## config.mk

```make
export PLATFORM = asap7
export DESIGN_NAME = fan_driver_flat
export DESIGN_NICKNAME = d
export VERILOG_FILES = /design/src/rtl/fan_driver_pkg.sv /design/src/rtl/fan_driver_if.sv /design/src/rtl/fan_driver_pwm_gen.sv /design/src/rtl/fan_driver.sv /design/src/flat_wrapper.sv
export SDC_FILE = /design/constraint.sdc
export NUM_CORES = 1
export LEC_CHECK = 0
export BUFFER_PORTS_ARGS = -buffer_cell BUFx4_ASAP7_75t_R
export CAP_MARGIN = 10
export CORE_ASPECT_RATIO = 0.8
export CORE_MARGIN = 1.5
export CORE_UTILIZATION = 50
export CORNER = TC
export CTS_BUF_LIST = BUFx8_ASAP7_75t_R
export CTS_CLUSTER_SIZE = 25
export DETAILED_ROUTE_END_ITERATION = 12
export PLACE_DENSITY = 0.76
export SLEW_MARGIN = 20
export SYNTH_ARGS = -nofsm -noshare
export SYNTH_HDL_FRONTEND = slang
export SYNTH_HIERARCHICAL = 1
export SYNTH_MINIMUM_KEEP_SIZE = 0
export SYNTH_SLANG_ARGS = --single-unit
```

## constraint.sdc

```tcl
# times in ps, capacitances in fF
create_clock -name clk -period 590 [get_ports clk]
set_input_delay 59 -clock clk [delete_from_list [all_inputs] [get_ports clk]]
set_output_delay 59 -clock clk [all_outputs]
set_load 3 [all_outputs]
```

## src/rtl/fan_driver_pkg.sv

```systemverilog
// fan_driver_pkg: shared types and helpers for the fan/heater actuator driver.
//   drv_state_e   - 3-bit FSM state encoding, visible on drv_state
//   PWM_W         - PWM counter / duty width
//   target_duty() - expands a 3-bit speed command to an 8-bit duty
package fan_driver_pkg;

  localparam int PWM_W = 8;

  typedef enum logic [2:0] {
    ST_IDLE     = 3'd0,
    ST_SPINUP   = 3'd1,
    ST_RUN      = 3'd2,
    ST_COOLDOWN = 3'd3,
    ST_FAULT    = 3'd4
  } drv_state_e;

  // Bit replication spreads 0..7 evenly over 0..255 (7 -> 255 exactly).
  function automatic logic [PWM_W-1:0] target_duty(input logic [2:0] speed);
    return {speed, speed, speed[2:1]};
  endfunction

endpackage

```

## src/rtl/fan_driver_if.sv

```systemverilog
// fan_driver_if: command/drive bundle between AC_control, fan_driver and
// the board-level fan/heater drivers.
//   master - command side: drives fan_speed, fan_heat, fan_tach; observes drive
//   slave  - fan_driver: consumes commands, produces PWM, duty, state, fault
interface fan_driver_if;
  import fan_driver_pkg::*;

  logic [2:0]       fan_speed;
  logic [7:0]       fan_heat;
  logic             fan_tach;
  logic             fan_pwm;
  logic             heat_pwm;
  logic [PWM_W-1:0] fan_duty;
  logic [2:0]       drv_state;
  logic             fault;

  modport master (
    output fan_speed, fan_heat, fan_tach,
    input  fan_pwm, heat_pwm, fan_duty, drv_state, fault
  );

  modport slave (
    input  fan_speed, fan_heat, fan_tach,
    output fan_pwm, heat_pwm, fan_duty, drv_state, fault
  );

endinterface

```

## src/rtl/fan_driver_pwm_gen.sv

```systemverilog
// pwm_gen: 8-bit free-running PWM with duty latched at counter wrap.
//   clk, reset - clock, async active-low reset
//   en         - counter enable
//   clr        - synchronously zero the latched duty and the output
//   duty_i     - requested duty
//   duty_o     - duty currently applied (latched at cnt == 255)
//   pwm_o      - registered (cnt < applied duty); duty 255 -> 255/256 high
module pwm_gen import fan_driver_pkg::*; (
  input  logic             clk,
  input  logic             reset,
  input  logic             en,
  input  logic             clr,
  input  logic [PWM_W-1:0] duty_i,
  output logic [PWM_W-1:0] duty_o,
  output logic             pwm_o
);

  logic [PWM_W-1:0] cnt_q, cnt_d;
  logic [PWM_W-1:0] lat_q, lat_d;
  logic             pwm_q, pwm_d;

  always_comb begin
    cnt_d = en ? cnt_q + 1'b1 : cnt_q;
    lat_d = lat_q;
    if (clr)                   lat_d = '0;
    else if (en && &cnt_q)     lat_d = duty_i;
    pwm_d = clr ? 1'b0 : (cnt_q < lat_q);
  end

  always_ff @(posedge clk or negedge reset) begin
    if (!reset) begin
      cnt_q <= '0;
      lat_q <= '0;
      pwm_q <= 1'b0;
    end else begin
      cnt_q <= cnt_d;
      lat_q <= lat_d;
      pwm_q <= pwm_d;
    end
  end

  assign duty_o = lat_q;
  assign pwm_o  = pwm_q;

endmodule

```

## src/rtl/fan_driver.sv

```systemverilog
// fan_driver: turns fan_speed/fan_heat commands into fan and heater PWM.
// Ramps fan duty, interlocks the heater on airflow, runs the fan on after
// heating, and faults on a stalled tach.
//   clk   - system clock
//   reset - async active-low reset
//   bus   - fan_driver_if.slave (commands in, PWM/duty/state/fault out)
module fan_driver import fan_driver_pkg::*; #(
  parameter int unsigned      RAMP_DIV       = 16,
  parameter logic [PWM_W-1:0] HEAT_MIN_DUTY  = 8'd64,
  parameter int unsigned      COOL_CYCLES    = 1024,
  parameter int unsigned      STALL_CYCLES   = 4096,
  parameter logic [PWM_W-1:0] STALL_MIN_DUTY = 8'd32
) (
  input logic          clk,
  input logic          reset,
  fan_driver_if.slave  bus
);

  localparam int PRE_W   = (RAMP_DIV > 1) ? $clog2(RAMP_DIV) : 1;
  localparam int COOL_W  = $clog2(COOL_CYCLES + 1);
  localparam int STALL_W = $clog2(STALL_CYCLES + 1);

  drv_state_e       state_q, state_d;
  logic [PWM_W-1:0] duty_q, duty_d;
  logic [PRE_W-1:0] pre_q, pre_d;
  logic [COOL_W-1:0]  cool_q, cool_d;
  logic [STALL_W-1:0] stall_q, stall_d;
  logic             heat_was_on_q, heat_was_on_d;
  logic             tach_meta_q, tach_meta_d;
  logic             tach_sync_q, tach_sync_d;
  logic             tach_prev_q, tach_prev_d;

  logic [PWM_W-1:0] target, goal, heat_req, heat_duty;
  logic [PWM_W-1:0] fan_applied, heat_applied_unused;
  logic             tick, speed_zero, runon_active, stall_hit, check_active;
  logic             tach_rise, pwm_en, pwm_clr;

  assign pwm_en = 1'b1;

  always_comb begin
    target       = target_duty(bus.fan_speed);
    speed_zero   = (bus.fan_speed == 3'd0);
    tick         = (pre_q == PRE_W'(RAMP_DIV - 1));
    pre_d        = tick ? '0 : pre_q + 1'b1;
    runon_active = heat_was_on_q && (cool_q != COOL_W'(COOL_CYCLES));
    stall_hit    = (stall_q == STALL_W'(STALL_CYCLES));

    tach_meta_d  = bus.fan_tach;
    tach_sync_d  = tach_meta_q;
    tach_prev_d  = tach_sync_q;
    tach_rise    = tach_sync_q && !tach_prev_q;

    check_active = (state_q inside {ST_SPINUP, ST_RUN, ST_COOLDOWN}) &&
                   (fan_applied >= STALL_MIN_DUTY);
    stall_d      = (check_active && !tach_rise) ? stall_q + 1'b1 : '0;

    state_d       = state_q;
    goal          = '0;
    heat_req      = '0;
    heat_duty     = '0;
    heat_was_on_d = heat_was_on_q;
    cool_d        = cool_q;

    // Priority in every active state: stall fault, then stop, then progress.
    unique case (state_q)
      ST_IDLE: begin
        if (!speed_zero) begin
          state_d       = ST_SPINUP;
          heat_was_on_d = 1'b0;
          cool_d        = '0;
        end
      end
      ST_SPINUP: begin
        goal = target;
        if (stall_hit) state_d = ST_FAULT;
        else if (speed_zero) begin
          state_d       = ST_COOLDOWN;
          heat_was_on_d = 1'b0;
          cool_d        = '0;
        end else if (duty_q == target) state_d = ST_RUN;
      end
      ST_RUN: begin
        goal     = target;
        heat_req = (duty_q >= HEAT_MIN_DUTY) ? bus.fan_heat : '0;
        // Heat is dropped on the stop cycle itself so a wrap latch there
        // cannot carry it into cooldown.
        heat_duty = speed_zero ? '0 : heat_req;
        if (stall_hit) state_d = ST_FAULT;
        else if (speed_zero) begin
          state_d       = ST_COOLDOWN;
          heat_was_on_d = (heat_req != '0);
          cool_d        = '0;
        end
      end
      ST_COOLDOWN: begin
        goal = runon_active ? HEAT_MIN_DUTY : '0;
        // Run-on time counts only once the fan has settled at the purge duty.
        if (runon_active && duty_q == HEAT_MIN_DUTY) cool_d = cool_q + 1'b1;
        if (stall_hit) state_d = ST_FAULT;
        else if (!speed_zero) begin
          state_d       = ST_SPINUP;
          heat_was_on_d = 1'b0;
          cool_d        = '0;
        end else if (duty_q == '0 && !runon_active) state_d = ST_IDLE;
      end
      ST_FAULT: begin
        if (speed_zero) state_d = ST_IDLE;
      end
      default: state_d = ST_IDLE;
    endcase

    // Clearing on the transition edge zeroes duty and PWM the same cycle
    // fault asserts.
    pwm_clr = (state_d == ST_FAULT);

    duty_d = duty_q;
    if (pwm_clr)                     duty_d = '0;
    else if (tick && duty_q < goal)  duty_d = duty_q + 1'b1;
    else if (tick && duty_q > goal)  duty_d = duty_q - 1'b1;
  end

  always_ff @(posedge clk or negedge reset) begin
    if (!reset) begin
      state_q       <= ST_IDLE;
      duty_q        <= '0;
      pre_q         <= '0;
      cool_q        <= '0;
      stall_q       <= '0;
      heat_was_on_q <= 1'b0;
      tach_meta_q   <= 1'b0;
      tach_sync_q   <= 1'b0;
      tach_prev_q   <= 1'b0;
    end else begin
      state_q       <= state_d;
      duty_q        <= duty_d;
      pre_q         <= pre_d;
      cool_q        <= cool_d;
      stall_q       <= stall_d;
      heat_was_on_q <= heat_was_on_d;
      tach_meta_q   <= tach_meta_d;
      tach_sync_q   <= tach_sync_d;
      tach_prev_q   <= tach_prev_d;
    end
  end

  pwm_gen u_fan_pwm (
    .clk    (clk),
    .reset  (reset),
    .en     (pwm_en),
    .clr    (pwm_clr),
    .duty_i (duty_q),
    .duty_o (fan_applied),
    .pwm_o  (bus.fan_pwm)
  );

  pwm_gen u_heat_pwm (
    .clk    (clk),
    .reset  (reset),
    .en     (pwm_en),
    .clr    (pwm_clr),
    .duty_i (heat_duty),
    .duty_o (heat_applied_unused),
    .pwm_o  (bus.heat_pwm)
  );

  assign bus.fan_duty  = duty_q;
  assign bus.drv_state = state_q;
  assign bus.fault     = (state_q == ST_FAULT);

endmodule

```

## src/flat_wrapper.sv

```systemverilog
// flat-port wrapper written by rule: the top's interface ports become plain ports
module fan_driver_flat import fan_driver_pkg::*;
#(
  parameter int unsigned      RAMP_DIV       = 16,
  parameter logic [PWM_W-1:0] HEAT_MIN_DUTY  = 8'd64,
  parameter int unsigned      COOL_CYCLES    = 1024,
  parameter int unsigned      STALL_CYCLES   = 4096,
  parameter logic [PWM_W-1:0] STALL_MIN_DUTY = 8'd32
)
  (clk, reset, bus_fan_speed, bus_fan_heat, bus_fan_tach, bus_fan_pwm, bus_heat_pwm, bus_fan_duty, bus_drv_state, bus_fault);
  fan_driver_if bus_i ();
  input logic clk;
  input logic reset;
  input wire logic [$bits(bus_i.fan_speed)-1:0] bus_fan_speed;
  input wire logic [$bits(bus_i.fan_heat)-1:0] bus_fan_heat;
  input wire logic [$bits(bus_i.fan_tach)-1:0] bus_fan_tach;
  output wire logic [$bits(bus_i.fan_pwm)-1:0] bus_fan_pwm;
  output wire logic [$bits(bus_i.heat_pwm)-1:0] bus_heat_pwm;
  output wire logic [$bits(bus_i.fan_duty)-1:0] bus_fan_duty;
  output wire logic [$bits(bus_i.drv_state)-1:0] bus_drv_state;
  output wire logic [$bits(bus_i.fault)-1:0] bus_fault;
  assign bus_i.fan_speed = bus_fan_speed;
  assign bus_i.fan_heat = bus_fan_heat;
  assign bus_i.fan_tach = bus_fan_tach;
  assign bus_fan_pwm = bus_i.fan_pwm;
  assign bus_heat_pwm = bus_i.heat_pwm;
  assign bus_fan_duty = bus_i.fan_duty;
  assign bus_drv_state = bus_i.drv_state;
  assign bus_fault = bus_i.fault;
  fan_driver #(.RAMP_DIV(RAMP_DIV), .HEAT_MIN_DUTY(HEAT_MIN_DUTY), .COOL_CYCLES(COOL_CYCLES), .STALL_CYCLES(STALL_CYCLES), .STALL_MIN_DUTY(STALL_MIN_DUTY)) u_core (.clk(clk), .reset(reset), .bus(bus_i));
endmodule
```

# ---- Yosys cells after proc, flatten, opt, wreduce, memory -nomap -nowiden
# Index checks and enable logic that the tools add are counted.
dict set report totals {
  wordCells 113
  regBits 77
}
dict set report op_classes {
  add_sub_neg 7
  eq_ne 18
  n_reduce_logical 26
  n_lt_le_gt_ge 6
  muxes 41
}
# operator count
set ops {}
lappend ops {{8-bit 2-to-1 mux} 10}
lappend ops {{11-bit 2-to-1 mux} 6}
lappend ops {{11-bit one-hot mux with 3 select lines} 1}
lappend ops {{3-bit 2-to-1 mux} 10}
lappend ops {{8-bit by 1-bit adder with 8-bit output (second input constant)} 3}
lappend ops {{8-bit less-than comparator} 3}
lappend ops {{8-bit one-hot mux with 2 select lines} 1}
lappend ops {{8-bit AND reduction} 2}
lappend ops {{3-bit one-hot mux with 5 select lines} 1}
lappend ops {{13-bit by 1-bit adder with 13-bit output (second input constant)} 1}
lappend ops {{13-bit == test (second input constant)} 1}
lappend ops {{13-bit 2-to-1 mux} 1}
lappend ops {{11-bit by 1-bit adder with 11-bit output (second input constant)} 1}
lappend ops {{11-bit != test (second input constant)} 1}
lappend ops {{2-bit != test (second input constant)} 5}
lappend ops {{3-bit nonzero test} 3}
lappend ops {{8-bit by 7-bit == test with 1-bit output (second input constant)} 1}
lappend ops {{8-bit == test} 1}
lappend ops {{8-bit by 6-bit greater-or-equal comparator with 1-bit output (second input constant)} 1}
lappend ops {{8-bit by 7-bit greater-or-equal comparator with 1-bit output (second input constant)} 1}
lappend ops {{8-bit greater-than comparator} 1}
lappend ops {{1-bit logical AND} 8}
lappend ops {{8-bit logical NOT} 1}
lappend ops {{1-bit 2-to-1 mux} 8}
lappend ops {{18 further kinds} 26}

# ---- Logic depth before layout (Yosys ltp)
# Gate-level depths: netlist of the first run.
dict set report logic_depth {
  depth_word 10
  mapped_depth 15
}

# ---- Modules after synthesis
# The synthesis of the first run kept the hierarchy.
# module area_per_inst_um2 seq_area_each_um2 cells_per_inst n_inst
set modules_own_cells {}
lappend modules_own_cells {fan_driver 43.857 16.300 323 1}
lappend modules_own_cells {pwm_gen 12.233 6.444 72 2}

# ---- Worst setup path after synthesis of the first run
# Ideal clock, no wire load.
dict set report synth_path {
  kind {register -> register}
  startpoint {reg u_core.state_q[1], in the netlist u_core/bus.drv_state[1]}
  endpoint {reg u_core.duty_q[6], in the netlist u_core/bus.fan_duty[6]}
  n_path_buf 1
  t_required_ps 570.6
  setup_slack_ps 115.4
  t_arrival_ps 455.3
  path_stages_with_launch 16
  synth_period_minus_slack_ps 474.6
  cell_sequence {DFFASRHQNx1 BUFx3 XOR2x2 AND2x2 AO32x1 AO32x1 MAJx2 AO21x1 NAND2x1 FAx1 OR3x1 NOR3x1 AND2x2 OA211x2 AO21x1 AO21x1}
}
dict set report synth_between {
  elab_chain_len 7
  word_cells_on_any_way 26
}
# element line_no
set synth_lines {}
lappend synth_lines {{from (decl)} fan_driver.sv:23} ;# drv_state_e state_q, state_d;
lappend synth_lines {{from (signal assigned)} fan_driver.sv:134} ;# state_q <= state_d;
lappend synth_lines {{3-bit by 2-bit == test with 1-bit output or 3-bit by 1-bit == test with 1-bit output (tied branches)} fan_driver.sv:65} ;# unique case (state_q)
lappend synth_lines {{2-bit OR reduction (no source line)} -}
lappend synth_lines {{8-bit one-hot mux with 2 select lines} fan_driver.sv:65}
lappend synth_lines {{8-bit less-than comparator} fan_driver.sv:118} ;# else if (tick && duty_q < goal) duty_d = duty_q + 1'b1;
lappend synth_lines {{1-bit logical AND} fan_driver.sv:118}
lappend synth_lines {{8-bit 2-to-1 mux} fan_driver.sv:118}
lappend synth_lines {{8-bit 2-to-1 mux} fan_driver.sv:117} ;# if (pwm_clr) duty_d = '0;
lappend synth_lines {{to (signal assigned)} fan_driver.sv:135} ;# duty_q <= duty_d;
lappend synth_lines {{to (decl)} fan_driver.sv:24} ;# logic [PWM_W-1:0] duty_q, duty_d;
# Parallel ways exist; a longest one is shown, timed or not.
# A chain may end at the register's enable or synchronous reset.

# ---- Worst setup path after layout of the first run
# Ends and elaborated chain as after synthesis.

==> results of run 1 <==
==> Yosys cell counts, drive strengths merged, types with 14 or more instances <==
cell	count	share of area, %
NAND2	28	3.6
XOR2	14	3.3
AND2	36	4.6
AO22	23	4.8
OA21	17	2.5
AO21	20	2.6
XNOR2	18	4.2
OR3	27	3.5
BUF	15	1.9
DFFASRHQN	77	43
INV	53	3.4
AND3	29	3.7
==> routing by layer <==
metal  vias to the layer above  GRT usage [%]
M1                        1771              -
M2                        2712           17.8
M3                         312           14.3
M4                          31           2.30
M5                           0           2.05
M6                           0              0
M7                           -              0
==> state kept, by name, summed over array words and instances (netlist names) <==
name,count
u_core/stall_q,13
u_core/cool_q,11
u_core/bus.fan_duty,8
u_core/u_fan_pwm/cnt_q,8
u_core/u_fan_pwm/duty_o,8
u_core/u_heat_pwm/cnt_q,8
u_core/u_heat_pwm/duty_o,8
u_core/pre_q,4
u_core/bus.drv_state,3
u_core/heat_was_on_q,1
u_core/tach_meta_q,1
u_core/tach_prev_d,1
u_core/tach_prev_q,1
u_core/u_fan_pwm/pwm_o,1
u_core/u_heat_pwm/pwm_o,1
==> power by group <==
group	leakage, uW	switching (uW)	internal (uW)
logic	0.0424	80.1	96.3
registers	0.0122	44.9	157
clock network	0.00309	57.8	66.7
==> worst max-delay path, delay by kind of cell (launching register included) <==
| family | cells | cell delay [ps] |
|---|---|---|
| AOI/OAI and AO/OA | 6 | 151 |
| and+or+nand+nor | 5 | 144 |
| DFF | 1 | 84 |
| adders and majority gates | 2 | 67 |
| xor gates and xnor gates | 1 | 55 |
==> stage by stage <==
| stage | instances | util (%) |
|---|---|---|
| final | 652 | 58.4 |
| after CTS | 652 | 58.4 |
| after global routing | 652 | 58.4 |
| after floorplan | 545 | - |
| after global placement | 636 | 56.7 |
| after detailed placement | 636 | 56.7 |
==> area by class of cell <==
cell class | count | area [um2] | share of cell area [%]
tie | 81 | 3.54 | 4.54
inverter | 53 | 2.35 | 3.01
clock buffer | 11 | 1.92 | 2.47
clock inverter | 5 | 0.408 | 0.523
multi-input combinational | 319 | 35.4 | 45.3
tap | 76 | 2.22 | 2.84
sequential | 77 | 29.2 | 37.4
timing repair buffer | 30 | 3.02 | 3.87
==> kinds of logic after synthesis <==
group	count (synthesis)	synth area share (%)
other cells	3	0.192
simple gates	180	24.7
flops	77	42.7
compound gates	104	18.9
fa+ha+maj	3	0.683
buf+inv	68	5.31
xor+xnor	32	7.51
==> worst min-delay path by stage <==
stage	start	end	slack, ps	cells after the start
3_3_place_gp	u_core/tach_meta_q	u_core/tach_prev_d	47	1
2_1_floorplan	reset	u_core/bus.drv_state[0]	38	0
3_5_place_dp	u_core/tach_meta_q	u_core/tach_prev_d	47	1
6_report	bus_fan_tach	u_core/tach_meta_q	13	1
5_1_grt	bus_fan_tach	u_core/tach_meta_q	9	1
4_1_cts	bus_fan_tach	u_core/tach_meta_q	11	1
==> qor.yml, run 1 <==
outcome:
  outcome: "complete, no violations"
critical_path:
  cp_data_arrival_time_ps: 557
  reg2reg_from: "u_core/bus.drv_state[1]"
  path_cells: "XOR2x2 > AND2x2 > AO32x1 > AO32x1 > MAJx2 > AO21x1 > NAND2x1 > FAx1 > OR3x1 > NOR3x1 > AND2x2 > OA211x2 > AO21x1 > AO21x1"
  crit_fanout: 10
  cp-endpoint: "u_core/bus.fan_duty[6]"
  rr_endpoint: "u_core/bus.fan_duty[6]"
  path_common_cell: "AO21x1"
  crit_path_start_kind: "register"
  timing.setup.critical_path_class: "reg -> reg"
  cpMaxStageDelayCell: "DFFASRHQNx1"
  cp.required_ps: 626
  startpoint: "u_core/bus.drv_state[1]"
  critPathCaptureType: "register"
  cpPeakStageDelay_ps: 84
  rr_worst_depth: 14
  r2r_setup_slack_ps: 69
synth:
  syn_inst: 467
  ys_seq_area_share_pct: 42.7
  synth_seq_cells: 77
  ys_types: 42
  yosys_warnings: 35
  synth_area_um2: 68.3
  avgSynthCellArea_um2: 0.146
  ys_async_sr_fraction_pct: 100
  synth_ff_type: "DFFASRHQNx1"
cells_and_area:
  n_antenna_cell: 0
  final_common_cell: "TIEHIx1"
  area_growth_pct: 14.2
  drive_above_1_share_pct: 31.9
  nets: 586
  final_area_um2: 78.0
  layout_common_cells: "TIEHIx1, DFFASRHQNx1, INVx1, AND2x2"
  final.fill_count: 689
power:
  total_power_uw: 503
  p_leak_uw: 0.0577
  peakVddDrop_uv: 2590
  powerDensity_nw_per_um2: 6450
clock_network:
  cts_buffers: 9
  cts_setup_buffers: 0
  cts-root-buf: "BUFx8"
  clockBufferDepth: 2
  clk_pin_slew_worst_paths_ps: 15
  clock_sinks: 77
  cts_tree: "done"
  cts_resized: 0
  clk_latency_ps: 55
  htree_levels: 3
  cts_hold_buf: 0
sta:
  finalHoldViolations: 0
  tightestPinTransition_ps: 221
  clock_skew_ps: 4.06
  whs_ps: 13.0
  setup_viol: 0
  fin_tns_setup_ps: 0
  slew_viol_final: 0
  period_needed_ps: 521
  rsz0062_at_grt: "no"
  fmax_mhz: 1920
  setup_ws_ps: 69.0
  fin_crit_sh_pct: 88.3
  slew-limit-headroom_pct: 30.8
routing:
  wl_per_cell_um: 2.00
  drtIter0Drc: 179
  wl_m3_um: 633
  routed_wirelength_um: 1300
  first_pass_iters: 4
  viasPerCell: 7.40
  vias: 4826
  route.detailed.drc: 0
  route.antenna.remaining_nets: 0
  highest_layer: "M5"
  drt-m2-wl_um: 523
  dr_wl_m4_um: 115
die:
  rows: 38
  pin_count: 28
  die_h_um: 13.5
  die_area_um2: 216
  die_w_um: 16.1
  start_util_pct: 51.2
  core_um2: 134
global_routing:
  overflow: 0
  grt_use_total_pct: 7.43
  grt_pass1_wl_um: 2100
  grt_max_degree: 78
  grt_pass1_vias: 4316
run:
  maxCapViolations: 0
hold_path:
  hold_class: "in -> reg"
placed_design:
  dp_hpwl_um: 948
  io_buffers: 27
  placed_area_um2: 75.7
  place_ws_ps: 78.9
  gp_congestion: 0.598
Power figures use the tool's default switching activity.
==> inputs of run 2 (changes only) <==
==> constraint.sdc (replaced) <==
# times in ps, capacitances in fF
create_clock -name clk -period 540 [get_ports clk]
set_input_delay 54 -clock clk [delete_from_list [all_inputs] [get_ports clk]]
set_output_delay 54 -clock clk [all_outputs]
set_load 3 [all_outputs]
==> run 2 against run 1 <==
Compared with the run above:
- count of clock-buffer cells in the layout decreased by 1
- hold slack got worse by 4.6 ps
- global-route usage grew 0.14 points
- die area did not move
- sequential share of layout area down 0.15 points
- largest power group unchanged
- largest cell class unchanged
==> qor.yml, run 2 (synthesized netlist as in run 1, its figures left out) <==
sta:
  slew_viol_final: 0
  setup_ws_ps: 46.9
  slew-limit-headroom_pct: 35.5
  finalHoldViolations: 0
  fin_crit_sh_pct: 91.3
  setup_viol: 0
  period_needed_ps: 493
  fin_tns_setup_ps: 0
  clock_skew_ps: 3.81
  fmax_mhz: 2030
  rsz0062_at_grt: "no"
  tightestPinTransition_ps: 206
cells_and_area:
  area_growth_pct: 14.7
  final_core_util_pct: 58.7
  final_common_cell: "TIEHIx1"
  n_antenna_cell: 0
  multiInputGateArea_um2: 35.4
  nets: 591
  layout_common_cells: "TIEHIx1, DFFASRHQNx1, INVx1, AND2x2"
  final.fill_count: 673
  seq_area_um2: 29.2
  drive_above_1_share_pct: 32.4
  final_cells: 657
  largest_register_ffs: 13
  top_register: "u_core/stall_q"
  reg.largest.list: "u_core/stall_q x13, u_core/cool_q x11"
die:
  die_h_um: 13.5
  die_area_um2: 216
  start_util_pct: 51.2
  die_w_um: 16.1
  pin_count: 28
  rows: 38
  core_um2: 134
critical_path:
  reg2reg_from: "u_core/bus.drv_state[0]"
  cp.required_ps: 578
  path_cells: "BUFx3 > XNOR2x2 > OR3x1 > OA21x2 > XNOR2x2 > NAND2x1 > AO21x1 > NAND2x1 > FAx1 > OR3x1 > NOR3x1 > AND2x2 > OA211x2 > AO21x1 > AO21x1"
  rr_worst_depth: 15
  crit_path_start_kind: "register"
  cp_data_arrival_time_ps: 531
  r2r_setup_slack_ps: 47
  cpPeakStageDelay_ps: 62
  crit_fanout: 10
  cpMaxStageDelayCell: "DFFASRHQNx1"
  rr_endpoint: "u_core/bus.fan_duty[6]"
  path_common_cell: "AO21x1"
  critPathCaptureType: "register"
  timing.setup.critical_path_class: "reg -> reg"
  critPathBufInv: 1
  path_delay_family: "simple AND/OR/NAND/NOR gates"
clock_network:
  htree_levels: 3
  clockBufferDepth: 2
  cts_hold_buf: 0
  cts-root-buf: "BUFx8"
  clk_latency_ps: 55
  cts_buffers: 9
  clk_pin_slew_worst_paths_ps: 16
  clock_sinks: 77
  cts_resized: 0
  cts_setup_buffers: 0
  cts_tree: "done"
placed_design:
  dp_hpwl_um: 950
  place_inst: 641
  place_ws_ps: 54.4
  io_buffers: 27
  gp_congestion: 0.592
global_routing:
  grt_max_degree: 78
  grt_use_total_pct: 7.57
  grt_pass1_wl_um: 2140
  grt_pass1_vias: 4339
  overflow: 0
routing:
  route.detailed.drc: 0
  route.antenna.remaining_nets: 0
  wl_per_cell_um: 2.00
  viasPerCell: 7.32
  routed_wirelength_um: 1310
  drtIter0Drc: 146
  first_pass_iters: 4
  vias: 4810
power:
  pwr-share-seq_pct: 39.0
  total_power_uw: 549
  combinationalPowerShare_pct: 37.1
  pwr-share-clk_pct: 23.9
  p_switching_uw: 202
  swShare_pct: 36.7
  powerDensity_nw_per_um2: 7010
  peakVddDrop_uv: 2720
  p_leak_uw: 0.0582
  p_int_uw: 348
outcome:
  outcome: "complete, no violations"
run:
  maxCapViolations: 0
hold_path:
  whs_path_depth: 1
  hold_class: "in -> reg"
  min_to: "u_core/tach_meta_q"
  min_from: "bus_fan_tach"
[run 2: through the flow]
step           hold slack, ps  instance area, um2
3_3_place_gp             46.9                76.1
5_1_grt                  3.89                78.3
2_1_floorplan            32.8                71.7
4_1_cts                  5.82                78.3
3_5_place_dp             47.0                76.1
6_report                 8.34                78.3
[run 2: layout make-up]
class | instances | area share [%]
Clock inverter | 6 | 0.596
Tie cell | 81 | 4.52
Tap cell | 76 | 2.83
Clock buffer | 10 | 2.23
Timing Repair Buffer | 35 | 4.41
Sequential cell | 77 | 37.3
Inverter | 53 | 3.00
Multi-Input combinational cell | 319 | 45.2
[run 2: metal layers]
layer	part of all wire (%)	routed length (um)	GRT usage (%)
M2	39	513	18.2
M3	47	619	14.1
M4	11	140	2.24
M5	3.1	41	2.61
M6	0	0	0
M7	0	0	0
[run 2: power groups by stage]
| stage | clock (uW) | sequential, uW | combinational [uW] |
|---|---|---|---|
| 3_3_place_gp | 0 | 217 | 200 |
| 3_5_place_dp | 0 | 217 | 202 |
| 4_1_cts | 133 | 214 | 203 |
| 2_1_floorplan | 0 | 207 | 174 |
| 6_report | 131 | 214 | 204 |
| 5_1_grt | 139 | 218 | 213 |
[run 2: worst max path at each step]
stage / depth (start not counted) / start / slack, ps / to
finish: 15 / u_core/bus.drv_state[0] / 47 / u_core/bus.fan_duty[6]
global route: 14 / u_core/cool_q[5] / 33 / u_core/bus.fan_duty[6]
CTS: 15 / u_core/bus.drv_state[0] / 50 / u_core/bus.fan_duty[6]
detailed placement: 15 / u_core/bus.drv_state[0] / 54 / u_core/bus.fan_duty[6]
global placement: 14 / u_core/cool_q[5] / 60 / u_core/bus.fan_duty[6]
floorplan: 15 / u_core/bus.drv_state[1] / 65 / u_core/bus.fan_duty[6]
==> inputs of run 3 (changes only) <==
--- a/config.mk
+++ b/config.mk
@@ -15,6 +15,7 @@
 export CTS_CLUSTER_SIZE = 25
 export DETAILED_ROUTE_END_ITERATION = 12
 export PLACE_DENSITY = 0.76
+export SETUP_SLACK_MARGIN = 50.0
 export SLEW_MARGIN = 20
 export SYNTH_ARGS = -nofsm -noshare
 export SYNTH_HDL_FRONTEND = slang
==> constraint.sdc (replaced) <==
# times in ps, capacitances in fF
create_clock -name clk -period 500 [get_ports clk]
set_input_delay 50 -clock clk [delete_from_list [all_inputs] [get_ports clk]]
set_output_delay 50 -clock clk [all_outputs]
set_load 3 [all_outputs]
==> run 3 against run 2 <==
Compared with the run above:
- global-route usage about the same
- final cell count rose by 4.6%
- clock skew decreased by 0.28 ps
- first-iteration DRC count up 18%
- worst setup slack lost 7.3 ps
- hold slack worse by 4.2 ps
- critical path depth unchanged
- clock power barely moved
- power up 7.5%
- critical endpoint unchanged
- largest cell class unchanged
==> qor.yml, run 3 (synthesized netlist as in run 1, its figures left out) <==
outcome:
  outcome: "complete, no violations"
clock_network:
  clk_pin_slew_worst_paths_ps: 16
  clock_sinks: 77
  cts_hold_buf: 0
  clockBufferDepth: 2
  cts_tree: "done"
  htree_levels: 3
  clk_latency_ps: 54
  cts-root-buf: "BUFx8"
  cts_buffers: 9
cells_and_area:
  drive_above_1_share_pct: 36.0
  final.fill_count: 689
  multiInputGateArea_um2: 35.7
  nets: 621
  top_register: "u_core/stall_q"
  area_growth_pct: 18.9
  seq_area_um2: 29.2
  largest_register_ffs: 13
  n_antenna_cell: 0
  layout_common_cells: "TIEHIx1, DFFASRHQNx1, INVx1, BUFx3, AND2x2"
  reg.largest.list: "u_core/stall_q x13, u_core/cool_q x11"
  final_core_util_pct: 60.8
  final_common_cell: "TIEHIx1"
critical_path:
  cpPeakStageDelay_ps: 66
  crit_path_start_kind: "register"
  timing.setup.critical_path_class: "reg -> reg"
  cp_data_arrival_time_ps: 497
  path_cells: "BUFx6f > XNOR2x2 > OR3x1 > OA21x2 > XNOR2x2 > NAND2x1 > AO21x1 > NAND2x1 > FAx1 > OR3x1 > NOR3x1 > AND2x2 > OA211x2 > AO21x1 > AO21x1"
  path_delay_family: "simple AND/OR/NAND/NOR gates"
  cpMaxStageDelayCell: "DFFASRHQNx1"
  path_common_cell: "AO21x1"
  cp.required_ps: 537
  crit_fanout: 3
  critPathBufInv: 1
  critPathCaptureType: "register"
placed_design:
  io_buffers: 27
  dp_hpwl_um: 963
  gp_congestion: 0.577
  place_ws_ps: 11.5
routing:
  highest_layer: "M5"
  wl_m3_um: 634
  wl_per_cell_um: 1.94
  viasPerCell: 7.07
  route.antenna.remaining_nets: 0
  vias: 4860
  first_pass_iters: 4
  drtIter0Drc: 172
  route.detailed.drc: 0
  routed_wirelength_um: 1330
  dr_wl_m4_um: 146
  drt-m2-wl_um: 524
global_routing:
  grt_pass1_wl_um: 2170
  overflow: 0
  grt_max_degree: 78
  grt_pass1_vias: 4483
  grt_use_total_pct: 7.58
sta:
  setup_ws_ps: 39.6
  clock_skew_ps: 3.52
  period_needed_ps: 460
  fin_crit_sh_pct: 92.1
  rsz0062_at_grt: "yes"
  tightestPinTransition_ps: 194
  fmax_mhz: 2170
  fin_tns_setup_ps: 0
  slew_viol_final: 0
  finalHoldViolations: 0
  setup_viol: 0
  slew-limit-headroom_pct: 39.5
power:
  p_leak_uw: 0.0641
  peakVddDrop_uv: 2810
  total_power_uw: 590
  powerDensity_nw_per_um2: 7270
die:
  rows: 38
  pin_count: 28
  die_area_um2: 216
  die_h_um: 13.5
  core_um2: 134
  start_util_pct: 51.2
  die_w_um: 16.1
hold_path:
  hold_class: "in -> reg"
run:
  maxCapViolations: 0
==> run 3: timing repair <==
action                     4_1_cts  5_1_grt
setup endpoints to repair        3        3
cloned                           0        0
pin swaps                       15        9
resized for setup                4        0
setup buffers                   17        3
==> run 3: layer usage <==
layer / vias up / global-route usage [%]
M7: - / 0
M5: 0 / 1.90
M6: 0 / 0
M4: 29 / 2.78
M2: 2683 / 17.9
M3: 307 / 14.6
M1: 1841 / -
==> run 3: final timing paths <==
kind | slack [ps] | from | endpoint | cells past startpoint
worst max-delay path | 40 | u_core/bus.drv_state[0] | u_core/bus.fan_duty[6] | 15
worst min-delay path | 4 | bus_fan_tach | u_core/tach_meta_q | 1
worst max register to register | 40 | u_core/bus.drv_state[0] | u_core/bus.fan_duty[6] | 15
worst min register to register | 47 | u_core/tach_meta_q | u_core/tach_prev_d | 1
max in group asynchronous | 424 | reset | u_core/stall_q[12] | 1
min in group asynchronous | 26 | reset | u_core/u_heat_pwm/duty_o[1] | 1
==> run 3: area by class of cell <==
type | count | share of cell area (%)
clock buffers | 9 | 1.94
inverters | 53 | 2.89
tie cells | 81 | 4.36
well taps | 76 | 2.73
flip-flops and latches | 77 | 35.9
multi-input cells | 319 | 43.9
repair buffers | 65 | 7.63
clock inverters | 7 | 0.610
==> run 3: metrics by stage <==
stage | hold slack, ps | std cells | cell area (um2)
finish | 4.15 | 687 | 81.2
global route | 0.817 | 687 | 81.2
CTS | 2.09 | 684 | 81.0
detailed placement | 47.4 | 651 | 77.1
global placement | 46.8 | 651 | 77.1
floorplan | 28.8 | 545 | 71.8
==> run 3: power by group <==
part           switching [uW]  internal (uW)
logic                     108            123
clock network            67.3           66.2
registers                40.7            185
total                     216            374
